**src/rtl/bmac_accumulator.sv**
```systemverilog
// rtl/bmac_accumulator.sv - saturating signed accumulator for XNOR-popcount partial products
// Sums vec_len signed chunks per dot product and hands the result downstream on valid/ready.
module bmac_accumulator #(
  parameter int IN_W  = 16,
  parameter int ACC_W = 24,
  parameter int LEN_W = 8
) (
  input  logic             sys_clk,
  input  logic             sys_rst_n,
  input  logic             start,
  input  logic [LEN_W-1:0] vec_len,
  input  logic             in_valid,
  output logic             in_ready,
  input  logic [IN_W-1:0]  in_data,
  output logic             out_valid,
  input  logic             out_ready,
  output logic [ACC_W-1:0] out_data,
  output logic             busy,
  output logic             sat_flag
);

  // One guard bit over the wider operand keeps the raw sum exact before clamping.
  localparam int SUM_W = ((ACC_W > IN_W) ? ACC_W : IN_W) + 1;
  localparam logic signed [SUM_W-1:0] ACC_MAX = {{(SUM_W-ACC_W+1){1'b0}}, {(ACC_W-1){1'b1}}};
  localparam logic signed [SUM_W-1:0] ACC_MIN = {{(SUM_W-ACC_W+1){1'b1}}, {(ACC_W-1){1'b0}}};

  typedef enum logic [1:0] {IDLE, ACC, DONE} state_t;

  state_t             state_q, state_d;
  logic [ACC_W-1:0]   acc_q, acc_d;
  logic [LEN_W-1:0]   cnt_q, cnt_d;
  logic               out_valid_q, out_valid_d;
  logic [ACC_W-1:0]   out_data_q, out_data_d;
  logic               sat_flag_q, sat_flag_d;

  logic signed [SUM_W-1:0] acc_ext;
  logic signed [SUM_W-1:0] in_ext;
  logic signed [SUM_W-1:0] sum;
  logic [ACC_W-1:0]        acc_sat;
  logic                    sat_hit;

  always_comb begin
    acc_ext = SUM_W'($signed(acc_q));
    in_ext  = SUM_W'($signed(in_data));
    sum     = acc_ext + in_ext;
    sat_hit = 1'b0;
    acc_sat = sum[ACC_W-1:0];
    if (sum > ACC_MAX) begin
      acc_sat = ACC_MAX[ACC_W-1:0];
      sat_hit = 1'b1;
    end else if (sum < ACC_MIN) begin
      acc_sat = ACC_MIN[ACC_W-1:0];
      sat_hit = 1'b1;
    end
  end

  always_comb begin
    state_d     = state_q;
    acc_d       = acc_q;
    cnt_d       = cnt_q;
    out_valid_d = out_valid_q;
    out_data_d  = out_data_q;
    sat_flag_d  = sat_flag_q;
    case (state_q)
      IDLE: begin
        if (start) begin
          acc_d      = '0;
          sat_flag_d = 1'b0;
          if (vec_len != '0) begin
            cnt_d   = vec_len;
            state_d = ACC;
          end else begin
            state_d     = DONE;
            out_valid_d = 1'b1;
            out_data_d  = '0;
          end
        end
      end
      ACC: begin
        if (in_valid) begin
          acc_d = acc_sat;
          cnt_d = cnt_q - LEN_W'(1);
          if (sat_hit) sat_flag_d = 1'b1;
          if (cnt_q == LEN_W'(1)) begin
            state_d     = DONE;
            out_valid_d = 1'b1;
            out_data_d  = acc_sat;
          end
        end
      end
      DONE: begin
        if (out_ready) begin
          state_d     = IDLE;
          out_valid_d = 1'b0;
        end
      end
      default: state_d = IDLE;
    endcase
  end

  always_ff @(posedge sys_clk) begin
    if (!sys_rst_n) begin
      state_q     <= IDLE;
      acc_q       <= '0;
      cnt_q       <= '0;
      out_valid_q <= 1'b0;
      out_data_q  <= '0;
      sat_flag_q  <= 1'b0;
    end else begin
      state_q     <= state_d;
      acc_q       <= acc_d;
      cnt_q       <= cnt_d;
      out_valid_q <= out_valid_d;
      out_data_q  <= out_data_d;
      sat_flag_q  <= sat_flag_d;
    end
  end

  assign in_ready  = (state_q == ACC);
  assign busy      = (state_q != IDLE);
  assign out_valid = out_valid_q;
  assign out_data  = out_data_q;
  assign sat_flag  = sat_flag_q;

endmodule

```
**config.mk**
```make
export PLATFORM = asap7
export DESIGN_NAME = bmac_accumulator
export DESIGN_NICKNAME = d
export VERILOG_FILES = /design/src/rtl/bmac_accumulator.sv
export SDC_FILE = /design/constraint.sdc
export NUM_CORES = 1
export LEC_CHECK = 0
export BUFFER_PORTS_ARGS = -buffer_cell BUFx4_ASAP7_75t_R
export CORE_MARGIN = 1
export CORE_UTILIZATION = 60
export CORNER = BC
export DETAILED_ROUTE_END_ITERATION = 10
export PLACE_DENSITY = 0.83
export SLEW_MARGIN = 10
export SYNTH_ARGS = -nofsm -noshare
export SYNTH_HDL_FRONTEND = slang
export SYNTH_SLANG_ARGS = --single-unit
export TNS_END_PERCENT = 50
```
**constraint.sdc**
```tcl
# times in ps, capacitances in fF
create_clock -name sys_clk -period 480 [get_ports sys_clk]
set_input_delay 24 -clock sys_clk [delete_from_list [all_inputs] [get_ports sys_clk]]
set_output_delay 24 -clock sys_clk [all_outputs]
set_load 5 [all_outputs]
```
# ---- Yosys cells after proc, flatten, opt, wreduce, memory -nomap -nowiden
# Index checks and enable logic that the tools add are counted.
# Widths: inputs -> output; s select.
dict set report word_totals {
  regBits 60
  in_bits 29
  elab_cells 63
}
dict set report op_classes {
  addsub 2
  order_cmp 2
  eq_ne 10
  mux 32
  reduce_logical 11
}
# operator count
set ops {}
lappend ops {{$mux 24} 8}
lappend ops {{$pmux 24 s2} 2}
lappend ops {{$add 24x16->25} 1}
lappend ops {{$gt 25x24->1 const B} 1}
lappend ops {{$lt 25x24->1 const B} 1}
lappend ops {{$mux 8} 3}
lappend ops {{$pmux 8 s2} 1}
lappend ops {{$reduce_and 4->1} 3}
lappend ops {{$mux 1} 10}
lappend ops {{$mux 2} 5}
lappend ops {{$ne 2x2->1 const B} 5}
lappend ops {{$eq 8x1->1 const B} 1}
lappend ops {{$reduce_bool 8->1} 1}
lappend ops {{$sub 8x1->8 const B} 1}
lappend ops {{$pmux 2 s3} 1}
lappend ops {{$reduce_and 6->1} 1}
lappend ops {{$reduce_and 5->1} 1}
lappend ops {{$ne 2x1->1 const B} 2}
lappend ops {{$reduce_bool 2->1} 2}
lappend ops {{$pmux 1 s3} 1}
lappend ops {{$reduce_and 3->1} 1}
lappend ops {{$reduce_bool 3->1} 1}
lappend ops {{$eq 2x1->1 const B} 1}
lappend ops {{$eq 2x2->1 const B} 1}
lappend ops {{other kinds (2)} 2}

# ---- Logic depth before layout (Yosys ltp)
# Gate-level depths: netlist of run 1.
dict set report depth {
  depth_word 7
  ltp_mapped 15
  mapped_depth_nobuf 15
}

# ---- Least setup slack after synthesis of run 1
# Ideal clock, no wire load.
dict set report synth_timing {
  path_type {register to register}
  startpoint {register acc_q[2]}
  endpoint {register out_data_q[17] (netlist: out_data[17])}
  setup_time_ps 10.1
  arrival_ps 453.1
  required_ps 469.9
  path_slack_ps 16.8
  stages_incl_launch_ff 15
  period_less_slack_ps 463.2
  cell_sequence {DFFHQNx1 > OA222x2 > OR4x1 > AO21x1 > AO21x1 > AO32x1 > AND2x4 > OR5x1 > OA211x2 > FAx1 > NAND2x1 > NOR2x1 > OR4x1 > OA211x2 > OA211x2}
}
dict set report synth_between {
  elab_chain_len 7
  elab_cells_between_ends 8
  cone_classes {add/sub (1); order compare (2); mux (5)}
}
# element line_no
set synth_lines {}
lappend synth_lines {{start, declared} 30} ;# logic [ACC_W-1:0] acc_q, acc_d;
lappend synth_lines {{start signal, assigned} 104} ;# acc_q <= '0;
lappend synth_lines {{start signal, assigned} 111} ;# acc_q <= acc_d;
lappend synth_lines {{$add 24x16->25 *} 45} ;# sum = acc_ext + in_ext;
lappend synth_lines {{$lt 25x24->1} 51} ;# end else if (sum < ACC_MIN) begin
lappend synth_lines {{$mux 24} 51}
lappend synth_lines {{$mux 24 *} 48} ;# if (sum > ACC_MAX) begin
lappend synth_lines {{$mux 24 *} 84} ;# if (cnt_q == LEN_W'(1)) begin
lappend synth_lines {{$mux 24 *} 80} ;# if (in_valid) begin
lappend synth_lines {{$pmux 24 s2 *} 64} ;# case (state_q)
lappend synth_lines {{end signal, assigned} 114} ;# out_data_q <= out_data_d;
lappend synth_lines {{end, declared} 33} ;# logic [ACC_W-1:0] out_data_q, out_data_d;
# Every way passes the cells marked *; elsewhere a longest branch is shown, timed or not. The select of a mux whose other input is x is not followed.
# A chain may end at the register's enable or synchronous reset.

# ---- Worst setup path after layout of run 1
dict set report layout_timing {
  startpoint {register acc_q[1]}
  endpoint {register acc_q[12]}
}
dict set report layout_between {
  elab_chain_len 6
  elab_cells_between_ends 7
  cone_classes {add/sub (1); order compare (2); mux (4)}
}
# element line_no
set layout_lines {}
lappend layout_lines {{$add 24x16->25 *} 45}
lappend layout_lines {{$lt 25x24->1} 51}
lappend layout_lines {{$mux 24} 51}
lappend layout_lines {{$mux 24 *} 48}
lappend layout_lines {{$mux 24 *} 80}
lappend layout_lines {{$pmux 24 s2 *} 64}
# Marks and branches as above.

==> results of run 1 <==
[cells in the mapped netlist (3+ instances only)]
library cell and number:
OA21x2 47, OAI21x1 7, NOR2x1 12, AND3x1 25
XNOR2x2 30, NOR3x1 3, AO32x1 3, AO21x1 70
OR3x1 12, AND5x1 3, AND2x2 35, XOR2x2 7
AO22x1 4, OA211x2 47, XNOR2x1 3, OR2x2 13
BUFx2 35, OR4x1 10, AND4x1 6, DFFHQNx1 60
NAND2x1 25, AOI21x1 11, INVx1 64, MAJx2 6
OR5x1 4
[logic make-up after synthesis]
kind of cell	Yosys count
compound gates	202
xor+xnor	40
fa+ha+maj	8
buf+inv	101
flops	60
simple gates	153
[layout make-up]
type	instances	area share, %
tap	76	2.91
clock buffer	16	3.92
timing repair buffer	71	9.20
sequential	60	23.0
multi-input combinational	403	57.2
inverter	66	3.83
[state kept, by name (all words and copies together), names as in the netlist]
signal	count
cnt_q	8
sat_flag	1
out_valid	1
state_q	2
acc_q	24
out_data	24
[critical path: stages, from the launching register on]
cell,delay (ps)
DFFHQNx1,46
OA211x2,33
OR4x1,30
AO21x1,20
AO21x1,18
AO32x1,24
AND2x4,17
OR5x1,31
OA211x2,31
FAx1,50
NAND2x1,30
NOR2x1,35
BUFx3,26
OR2x2,24
AO21x1,18
OA211x2,25
[timing repair]
item | in CTS | in global routing
hold buffers | 1 | 0
endpoints found under the setup margin | 0 | 6
hold endpoints to repair | 1 | 0
setup buffers | 0 | 1
[worst max-delay path by stage]
stage                    to       start  slack (ps)
2_1_floorplan  out_data[17]    acc_q[2]          17
3_3_place_gp      acc_q[12]  in_data[1]          11
3_5_place_dp      acc_q[12]  in_data[1]           2
4_1_cts           acc_q[12]    acc_q[2]           5
5_1_grt           acc_q[12]    acc_q[2]           8
6_report          acc_q[12]    acc_q[1]          20
[metal layers]
metal	track usage (%)	routed length [um]	vias up
M2	27.7	552	2933
M5	2.83	39	0
M3	24.0	743	351
M4	3.33	154	52
M6	0	0	0
M1	-	-	2061
M7	0	0	-
[power groups by stage]
| stage | registers (mW) | clock network (mW) | logic, mW |
|---|---|---|---|
| 2_1_floorplan | 0.376 | 0 | 0.925 |
| 3_3_place_gp | 0.405 | 0 | 1.04 |
| 3_5_place_dp | 0.407 | 0 | 1.04 |
| 4_1_cts | 0.399 | 0.248 | 1.05 |
| 5_1_grt | 0.405 | 0.253 | 1.09 |
| 6_report | 0.400 | 0.248 | 1.06 |
==> summary.md, run 1 <==
| Metric | Value |
|---|---|
| Outcome | `complete, no violations` |
| Fin. max-slew vios | `0` |
| XOR/XNOR Fraction of Synth Area | `9.71%` |
| Fin nets | `~640` |
| Remaining DRCs | `0` |
| Comb power frac | `62.1%` |
| DP Area | `73.1 um2` |
| H-tree depth | `3` |
| Max Freq | `approximately 2200 MHz` |
| Pin slew with the least headroom to its limit | `159 ps` |
| PwrDens | `22,400 mW/mm2` |
| Commonest non-fill, non-tap cells in the layout | `AO21x1, INVx1, DFFHQNx1` |
| Die ar. | `157 um2` |
| Routed vias | `around 5,400` |
| FF-to-FF End | `acc_q[12]` |
| P_int | `1.04 mW` |
| Worst Path Max Fanout | `10` |
| HP Class | `input port to flip-flop` |
| Layout cell share with drive strength beyond 1 | `45.9%` |
| Clock transition at path regs | `about 28 ps` |
| Mapped Cells | `564` |
| Sw Ratio | `between 30% and 40%` |
| DP Worst Slack | `2.45 ps` |
| Max-cap violations | `0` |
| Leak | `between 50 and 60 nW` |
| Final ANT Viol Nets | `0` |
| Ys flop type | `DFFHQNx1` |
| Non-filler cells in the finished layout | `between 600 and 700` |
| Clock sink count | `60` |
| Root buffer cell | `BUFx2` |
| Mapped Area | `around 67 um2` |
| # IOs | `57` |
| Synthesis-stage register bit count | `60` |
| R2R depth | `15` |
| Starting density of the core | `roughly three fifths` |
| Pin count of the biggest net entering global routing | `56` |
| Core area | `~110 um2` |
| Post-synthesis compound-gate area fraction | `32.5%` |
| Post-detail-place hpwl | `roughly 1100 um` |
| Post-layout util | `about 71%` |
| Adder-cell area share of the yosys netlist | `about 1.8%` |
| Most common cell after layout, fill and taps aside | `AO21x1` |
| CTS buffer count | `9` |
| Total track usage | `11.9%` |
| R2R Setup Slk | `20 ps` |
| Via density | `7.80` |
| Most area-consuming cells after synthesis | `DFFHQNx1, AO21x1, OA211x2, XNOR2x2, OA21x2` |
| Clock share of power | `approximately 14%` |
| Top cell type's share of synthesized area | `26.3%` |
| Number of cells on the worst hold path | `3` |
| CP Data Required Time | `between 500 and 600 ps` |
| Min-delay src | `vec_len[0]` |
| Detailed-router iteration count before antenna repair | `4` |
| Worst clock skew | `between 4 and 5 ps` |
| Clock Latency Late Sink | `48 ps` |
| Port Buffer Count | `between 50 and 60` |
| Endpoints failing setup | `0` |
| RSZ-0062 raised after global routing | `no` |
| CP Launch Type | `flip-flop` |
| R2R Path Start | `acc_q[1]` |
| Peak supply drop | `around 7.6 mV` |
| Ys Warns | `1` |
| Flop pwr share | `23.4%` |
| Post-synthesis simple-gate area fraction | `21.5%` |
| Crit path DAT | `507 ps` |
| Hold-critical path endpoint | `cnt_q[0]` |
| Die Y-Extent | `~13 um` |
| Fraction of the yosys area taken by sequential cells | `26.3%` |
| Final wirelength | `1490 um` |
| Hold WS | `4.25 ps` |
| Seq. cell area | `between 15 and 20 um2` |
| Wire per inst | `about 2.2 um` |
| Area occupied by multi-input gates | `43.6 um2` |
| Max Root-Sink Buffers | `2` |
| Synth async-reset ratio | `0%` |
| Post-route cell area | `roughly 76 um2` |
| Kind of end point of the critical path | `flip-flop` |
| Slew HR | `50.2%` |
| Leading area contributor after synthesis | `DFFHQNx1` |
| Vias in the first global route | `4,975` |
| Row Count | `38` |
| Fin. Hold Viols | `0` |
| Clock tree from TritonCTS | `done` |
| Gpl congestion | `about 0.57` |
| Final period utilization | `between 90% and 100%` |
| Netlist cell types | `40` |
| Synth Area per Inst | `between 0.1 and 0.15 um2` |
| Sw Pwr | `0.671 mW` |
| Setup WS post-layout | `20.2 ps` |
| Post-CTS sizing | `0` |
| Global-route wire length before repair | `about 2400 um` |
| Grt ovf | `0` |
| Post-route setup TNS | `0 ps` |
| Synthesized Nets | `595` |
| Area grow syn2layout | `14.5%` |
| WS Path Type | `flip-flop to flip-flop` |
| N_diodes | `0` |
| Largest family of logic cells by synthesized area | `compound AO/OA/AOI/OAI gates` |
| Die width | `12.5 um` |
| DP Cell Count | `674` |
| # fillers | `575` |
| Iteration-0 DRC count of the detailed router | `120` |
| Minimum clock period | `between 400 and 500 ps` |
| Overall power | `approximately 1.7 mW` |
No activity file was read; power rests on OpenSTA's default activity.
==> run 2: changes to the inputs <==
==> constraint.sdc (replaced) <==
# times in ps, capacitances in fF
create_clock -name sys_clk -period 480 [get_ports sys_clk]
set_input_delay 72 -clock sys_clk [delete_from_list [all_inputs] [get_ports sys_clk]]
set_output_delay 72 -clock sys_clk [all_outputs]
set_load 5 [all_outputs]
==> run 2 against run 1 <==
  * Total power decreased by 5.1%
  * Count of clock-buffer cells in the layout shrank 1
  * Combinational power is essentially flat
  * Final area shrank 1.5%
  * Critical path depth stayed put
  * Worst hold slack better by 45 ps
  * Non-clock buffer count shrank 4
==> summary.md, run 2 (synthesis results as in run 1) <==
| Metric | Value |
|---|---|
| Outcome | `complete, no violations` |
| Most frequent CP cell | `AO21x1` |
| # fillers | `583 (+1.4%)` |
| GRT busiest layer | `M2` |
| Max-cap violations | `0 (unchanged)` |
| PwrDens | `21,600 mW/mm2 (-3.6%)` |
| Most common cell after layout, fill and taps aside | `AO21x1` |
| Post-layout util | `69.8% (-1.1 points)` |
| Final period utilization | `90.2% (-5.6 points)` |
| Clock Latency Late Sink | `48 ps (about the same)` |
| Area grow syn2layout | `12.8%` |
| DP Cell Count | `672 (-0.30%)` |
| Pin count of the biggest net entering global routing | `56 (unchanged)` |
| Post-CTS setup buffers | `0 (unchanged)` |
| Fin. max-slew vios | `0 (unchanged)` |
| Worst clock skew | `4.93 ps (+0.518 ps)` |
| Setup WS post-layout | `47.0 ps (+26.8 ps)` |
| Global-route wire length before repair | `2220 um (-6.2%)` |
| CP Data Required Time | `526 ps (-2 ps)` |
| Crit path DAT | `479 ps (-28 ps)` |
| M3 Use GR | `23.2% (-0.80 points)` |
| R2R Path Start | `acc_q[2]` |
| Gpl congestion | `0.584 (+1.8%)` |
| R2R depth | `15 (unchanged)` |
| Grt ovf | `0 (unchanged)` |
| Clock tree from TritonCTS | `done` |
| Max incr delay on CP | `50 ps (about the same)` |
| Crit path cell chain | `OA222x2, OR4x1, AO21x1, AO21x1, AO32x1, AND2x4, OR5x1, OA211x2, FAx1, BUFx3, OA21x2, AND3x1, OA211x2, AO21x1, OA21x2` |
| H-tree depth | `3 (unchanged)` |
| Max Freq | `2310 MHz (+6.2%)` |
| Routed vias | `5,186 (-3.9%)` |
| Row Count | `38 (unchanged)` |
| Endpoints failing setup | `0 (unchanged)` |
| Port Buffer Count | `56 (unchanged)` |
| Min-delay src | `out_data[23]` |
| Fin. Hold Viols | `0 (unchanged)` |
| Buffers and inverters on the worst path | `1 (unchanged)` |
| Detailed-router iteration count before antenna repair | `4 (unchanged)` |
| Kind of end point of the critical path | `flip-flop` |
| Post-route setup TNS | `0 ps (unchanged)` |
| M4 Resource Use GR | `4.09% (+0.76 points)` |
| WS Path Type | `flip-flop to flip-flop` |
| HP Class | `flip-flop to flip-flop` |
| Iteration-0 DRC count of the detailed router | `159 (+33%)` |
| DP Area | `73.1 um2 (unchanged)` |
| Post-CTS sizing | `0 (unchanged)` |
| Final wirelength | `1380 um (-7.7%)` |
| Cts hold-fix bufs | `0 (-1)` |
| Leak | `52.0 nW (-2.6%)` |
| Post-detail-place hpwl | `1000 um (-4.7%)` |
| Core area | `107 um2 (unchanged)` |
| Starting density of the core | `61.9% (unchanged)` |
| Peak supply drop | `9.54 mV (+25%)` |
| Number of cells on the worst hold path | `2 (-1)` |
| Post-route cell area | `75.1 um2 (-1.5%)` |
| RSZ-0062 raised after global routing | `no` |
| Hold WS | `48.9 ps (+44.7 ps)` |
| # IOs | `57 (unchanged)` |
| N_diodes | `0 (unchanged)` |
| Final ANT Viol Nets | `0 (unchanged)` |
| Commonest non-fill, non-tap cells in the layout | `AO21x1, INVx1, DFFHQNx1` |
| Die ar. | `157 um2 (unchanged)` |
| Clock sink count | `60 (unchanged)` |
| M2 Resource Use GR | `23.7% (-4.0 points)` |
| CTS buffer count | `9 (unchanged)` |
| Die Y-Extent | `12.5 um (unchanged)` |
| Max Root-Sink Buffers | `2 (unchanged)` |
| Clock transition at path regs | `24 ps (-3 ps)` |
| Via density | `7.54 (-3.4%)` |
| Pin slew with the least headroom to its limit | `118 ps (-41.2 ps)` |
| Slew HR | `63.1% (+13 points)` |
| R2R Setup Slk | `47 ps (+27 ps)` |
| DP Worst Slack | `3.26 ps (+0.803 ps)` |
| CP Launch Type | `flip-flop` |
| FF-to-FF End | `out_data[22]` |
| Die width | `12.5 um (unchanged)` |
| Overall power | `1.62 mW (-5.1%)` |
| Non-filler cells in the finished layout | `688 (-0.58%)` |
| Layout cell share with drive strength beyond 1 | `45.9% (about the same)` |
| Fin nets | `638 (-0.62%)` |
| Minimum clock period | `433 ps (-26.8 ps)` |
| Stages on worst setup path | `15 (unchanged)` |
| CP delay by family, top | `compound AO/OA/AOI/OAI gates` |
| Remaining DRCs | `0 (unchanged)` |
| Worst Path Max Fanout | `19 (+9)` |
| Total track usage | `11.1% (-0.80 points)` |
| Hold-critical path endpoint | `out_data[23]` |
| Vias in the first global route | `4,903 (-1.4%)` |
| Critical-path top delay cell | `DFFHQNx1` |
| Root buffer cell | `BUFx2` |
| Wire per inst | `2.00 um (-7.1%)` |
## run 2: worst register-to-register path: cells and delay by family, from the launching register on
| family | cells | stage delay [ps] |
|---|---|---|
| AND/OR/NAND/NOR | 4 | 91 |
| flip-flops | 1 | 50 |
| buffers and inverters | 1 | 24 |
| adder cells (fa/ha/maj) | 1 | 49 |
| AO/OA/AOI/OAI | 9 | 218 |
## run 2: report_power, final
| part | leakage, nW | internal (mW) | switching, mW |
|---|---|---|---|
| registers | 9.74 | 0.326 | 0.0815 |
| clock network | 1.67 | 0.101 | 0.0741 |
| logic | 40.6 | 0.541 | 0.499 |
## run 2: worst max-delay path by stage
stage                           from           end  slack, ps
after floorplan           in_data[1]  out_data[17]         -3
after global placement    in_data[1]  out_data[22]          8
after detailed placement  in_data[1]  out_data[22]          3
after CTS                   acc_q[2]  out_data[22]         49
after global routing        acc_q[2]  out_data[22]         38
final                       acc_q[2]  out_data[22]         47
## run 2: cell type report
| cell class | instances | area, um2 | area share [%] |
|---|---|---|---|
| clock inverters | 1 | 0.0729 | 0.0971 |
| clock buffers | 15 | 1.94 | 2.58 |
| multi-input cells | 403 | 43.6 | 58.1 |
| well taps | 76 | 2.22 | 2.95 |
| flip-flops and latches | 60 | 17.5 | 23.3 |
| repair buffers | 67 | 6.74 | 8.97 |
| inverters | 66 | 2.97 | 3.96 |
## run 2: routing by layer
metal | wire (um) | share of wire (%)
M2 | 483 | 35
M3 | 706 | 51
M4 | 141 | 10
M5 | 43 | 3.1
M6 | 0 | 0
M7 | 0 | 0
==> run 3: changes to the inputs <==
- CAP_MARGIN: default -> 25
- CELL_PAD_IN_SITES_DETAIL_PLACEMENT: default -> 0
- CELL_PAD_IN_SITES_GLOBAL_PLACEMENT: default -> 1
- CORE_UTILIZATION: 60 -> 47
- PLACE_DENSITY: 0.83 -> default
- PLACE_DENSITY_LB_ADDON: default -> 0.1
==> run 3 against run 2 <==
  * Core utilization shrank 15 points
  * Routed wire length up 10%
  * Sequential share of layout area is 0.14 points lower
  * Largest power group unchanged
  * Final area up 0.62%
  * Critical path type unchanged
==> summary.md, run 3 (synthesis results as in run 1) <==
| Metric | Value |
|---|---|
| Outcome | `complete, no violations` |
| Crit path DAT | `478 ps (about the same)` |
| M3 Use GR | `18.7% (-4.5 points)` |
| DP Area | `73.7 um2 (+0.92%)` |
| Kind of end point of the critical path | `flip-flop` |
| Iteration-0 DRC count of the detailed router | `136 (-14%)` |
| CTS buffer count | `9 (unchanged)` |
| P_int | `0.965 mW (-0.29%)` |
| Post-detail-place hpwl | `1090 um (+8.7%)` |
| Grt ovf | `0 (unchanged)` |
| PwrDens | `21,500 mW/mm2 (-0.59%)` |
| Max-cap violations | `0 (unchanged)` |
| Core area | `137 um2 (+28%)` |
| Root buffer cell | `BUFx4` |
| Max Freq | `2310 MHz (about the same)` |
| Die Y-Extent | `13.9 um (+11%)` |
| Gpl congestion | `0.537 (-8.0%)` |
| Overall power | `1.62 mW (about the same)` |
| Slew HR | `62.9% (-0.19 points)` |
| # IOs | `57 (unchanged)` |
| Peak supply drop | `6.30 mV (-34%)` |
| Sw Ratio | `40.5% (+0.19 points)` |
| Routed vias | `5,249 (+1.2%)` |
| HP Class | `flip-flop to flip-flop` |
| Clock tree from TritonCTS | `done` |
| Layout cell share with drive strength beyond 1 | `46.2% (+0.26 points)` |
| Comb power frac | `64.9% (+0.8 points)` |
| Worst clock skew | `3.06 ps (-1.87 ps)` |
| N_diodes | `0 (unchanged)` |
| M2 Resource Use GR | `22.7% (-0.99 points)` |
| Die width | `13.9 um (+11%)` |
| Starting density of the core | `48.5% (-13 points)` |
| H-tree depth | `3 (unchanged)` |
| Pin count of the biggest net entering global routing | `56 (unchanged)` |
| Detailed-router iteration count before antenna repair | `4 (unchanged)` |
| Minimum clock period | `433 ps (+0.167 ps)` |
| Post-CTS setup buffers | `0 (unchanged)` |
| Final ANT Viol Nets | `0 (unchanged)` |
| GRT busiest layer | `M2` |
| CP Launch Type | `flip-flop` |
| RSZ-0062 raised after global routing | `no` |
| Fin nets | `643 (+0.78%)` |
| Most frequent CP cell | `AO21x1` |
| Most common cell after layout, fill and taps aside | `AO21x1` |
| Global-route wire length before repair | `2390 um (+7.8%)` |
| Hold WS | `48.7 ps (-0.176 ps)` |
| Clock share of power | `10.2% (-0.6 points)` |
| Crit path cell chain | `OA222x2, OR4x1, AO21x1, AO21x1, AO32x1, AND2x4, OR5x1, OA211x2, FAx1, BUFx3, OA21x2, AND3x1, OA211x2, AO21x1, OA21x2` |
| Total track usage | `9.71% (-1.4 points)` |
| M4 Resource Use GR | `2.44% (-1.6 points)` |
| Row Count | `43 (+13%)` |
| Wire per inst | `2.17 um (+8.4%)` |
| Post-route cell area | `75.5 um2 (+0.62%)` |
| Clock transition at path regs | `15 ps (-9 ps)` |
| Post-CTS sizing | `0 (unchanged)` |
| Worst Path Max Fanout | `15 (-4)` |
| Via density | `7.49 (-0.66%)` |
| M4 Wirelength | `113 um (-20%)` |
| Remaining DRCs | `0 (unchanged)` |
| Area grow syn2layout | `13.5%` |
| Fin. Hold Viols | `0 (unchanged)` |
| Commonest non-fill, non-tap cells in the layout | `AO21x1, BUFx4, INVx1` |
| Max Root-Sink Buffers | `2 (unchanged)` |
| Sw Pwr | `0.658 mW (+0.49%)` |
| Cts hold-fix bufs | `0 (unchanged)` |
| Fin. max-slew vios | `0 (unchanged)` |
| Wire length on M2 | `632 um (+31%)` |
| Leak | `52.2 nW (+0.36%)` |
| Max incr delay on CP | `53 ps (+3 ps)` |
| Vias in the first global route | `4,817 (-1.8%)` |
| Flop pwr share | `24.9% (-0.2 points)` |
| Routed wl M3 | `718 um (+1.7%)` |
| CP Data Required Time | `525 ps (about the same)` |
| Critical-path top delay cell | `FAx1` |
| Final wirelength | `1520 um (+10%)` |
| Final period utilization | `90.2% (about the same)` |
| Setup WS post-layout | `46.8 ps (-0.166 ps)` |
| Endpoints failing setup | `0 (unchanged)` |
| Clock sink count | `60 (unchanged)` |
| Die ar. | `193 um2 (+23%)` |
| Clock Latency Late Sink | `47 ps (-2 ps)` |
| Post-layout util | `55.0% (-15 points)` |
| Pin slew with the least headroom to its limit | `119 ps (+0.609 ps)` |
| DP Worst Slack | `0.288 ps (-2.97 ps)` |
| Port Buffer Count | `56 (unchanged)` |
| WS Path Type | `flip-flop to flip-flop` |
==> run 3: cell types whose count changed in the layout (fill, tap and decap cells not counted), sizes merged <==
cell  delta
INV      -1
BUF      +4
==> run 3: worst max-delay path, delay by kind of cell, from the launching register on <==
family / cells / cell delay (ps)
DFF: 1 / 47
and+or+nand+nor: 4 / 88
adders and majority gates: 1 / 53
AOI/OAI and AO/OA: 9 / 215
buffers and inverters: 1 / 24
==> run 3: metal layers <==
metal | vias up | share of wire, %
M1 | 2061 | -
M2 | 2866 | 42
M3 | 270 | 47
M4 | 52 | 7.4
M5 | 0 | 3.6
M6 | 0 | 0
M7 | - | 0
==> run 3: final timing paths <==
check / depth (start not counted) / slack [ps] / start / to
worst min-delay path: 2 / 49 / cnt_q[5] / cnt_q[5]
worst min register to register: 2 / 49 / cnt_q[5] / cnt_q[5]
worst max register to register: 15 / 47 / acc_q[2] / out_data[22]
worst max-delay path: 15 / 47 / acc_q[2] / out_data[22]
==> run 3: layout make-up <==
cell class / instances / area [um2]
fillers: 756 / 61.8
multi-input cells: 403 / 43.6
flip-flops and latches: 60 / 17.5
repair buffers: 72 / 7.12
inverters: 66 / 2.97
well taps: 86 / 2.51
clock buffers: 14 / 1.81
==> run 3: power by group through the flow <==
stage | Sequential [mW] | Clock (mW) | Combinational (mW)
final | 0.405 | 0.165 | 1.05
after CTS | 0.404 | 0.166 | 1.05
after global routing | 0.411 | 0.171 | 1.09
after global placement | 0.412 | 0 | 1.05
after detailed placement | 0.412 | 0 | 1.05
after floorplan | 0.376 | 0 | 0.927
==> run 3: metrics by stage <==
stage / TNS [ps] / cells
after floorplan: -3.23 / 564
after global placement: 0 / 687
after detailed placement: 0 / 687
after CTS: 0 / 701
after global routing: 0 / 701
final: 0 / 701
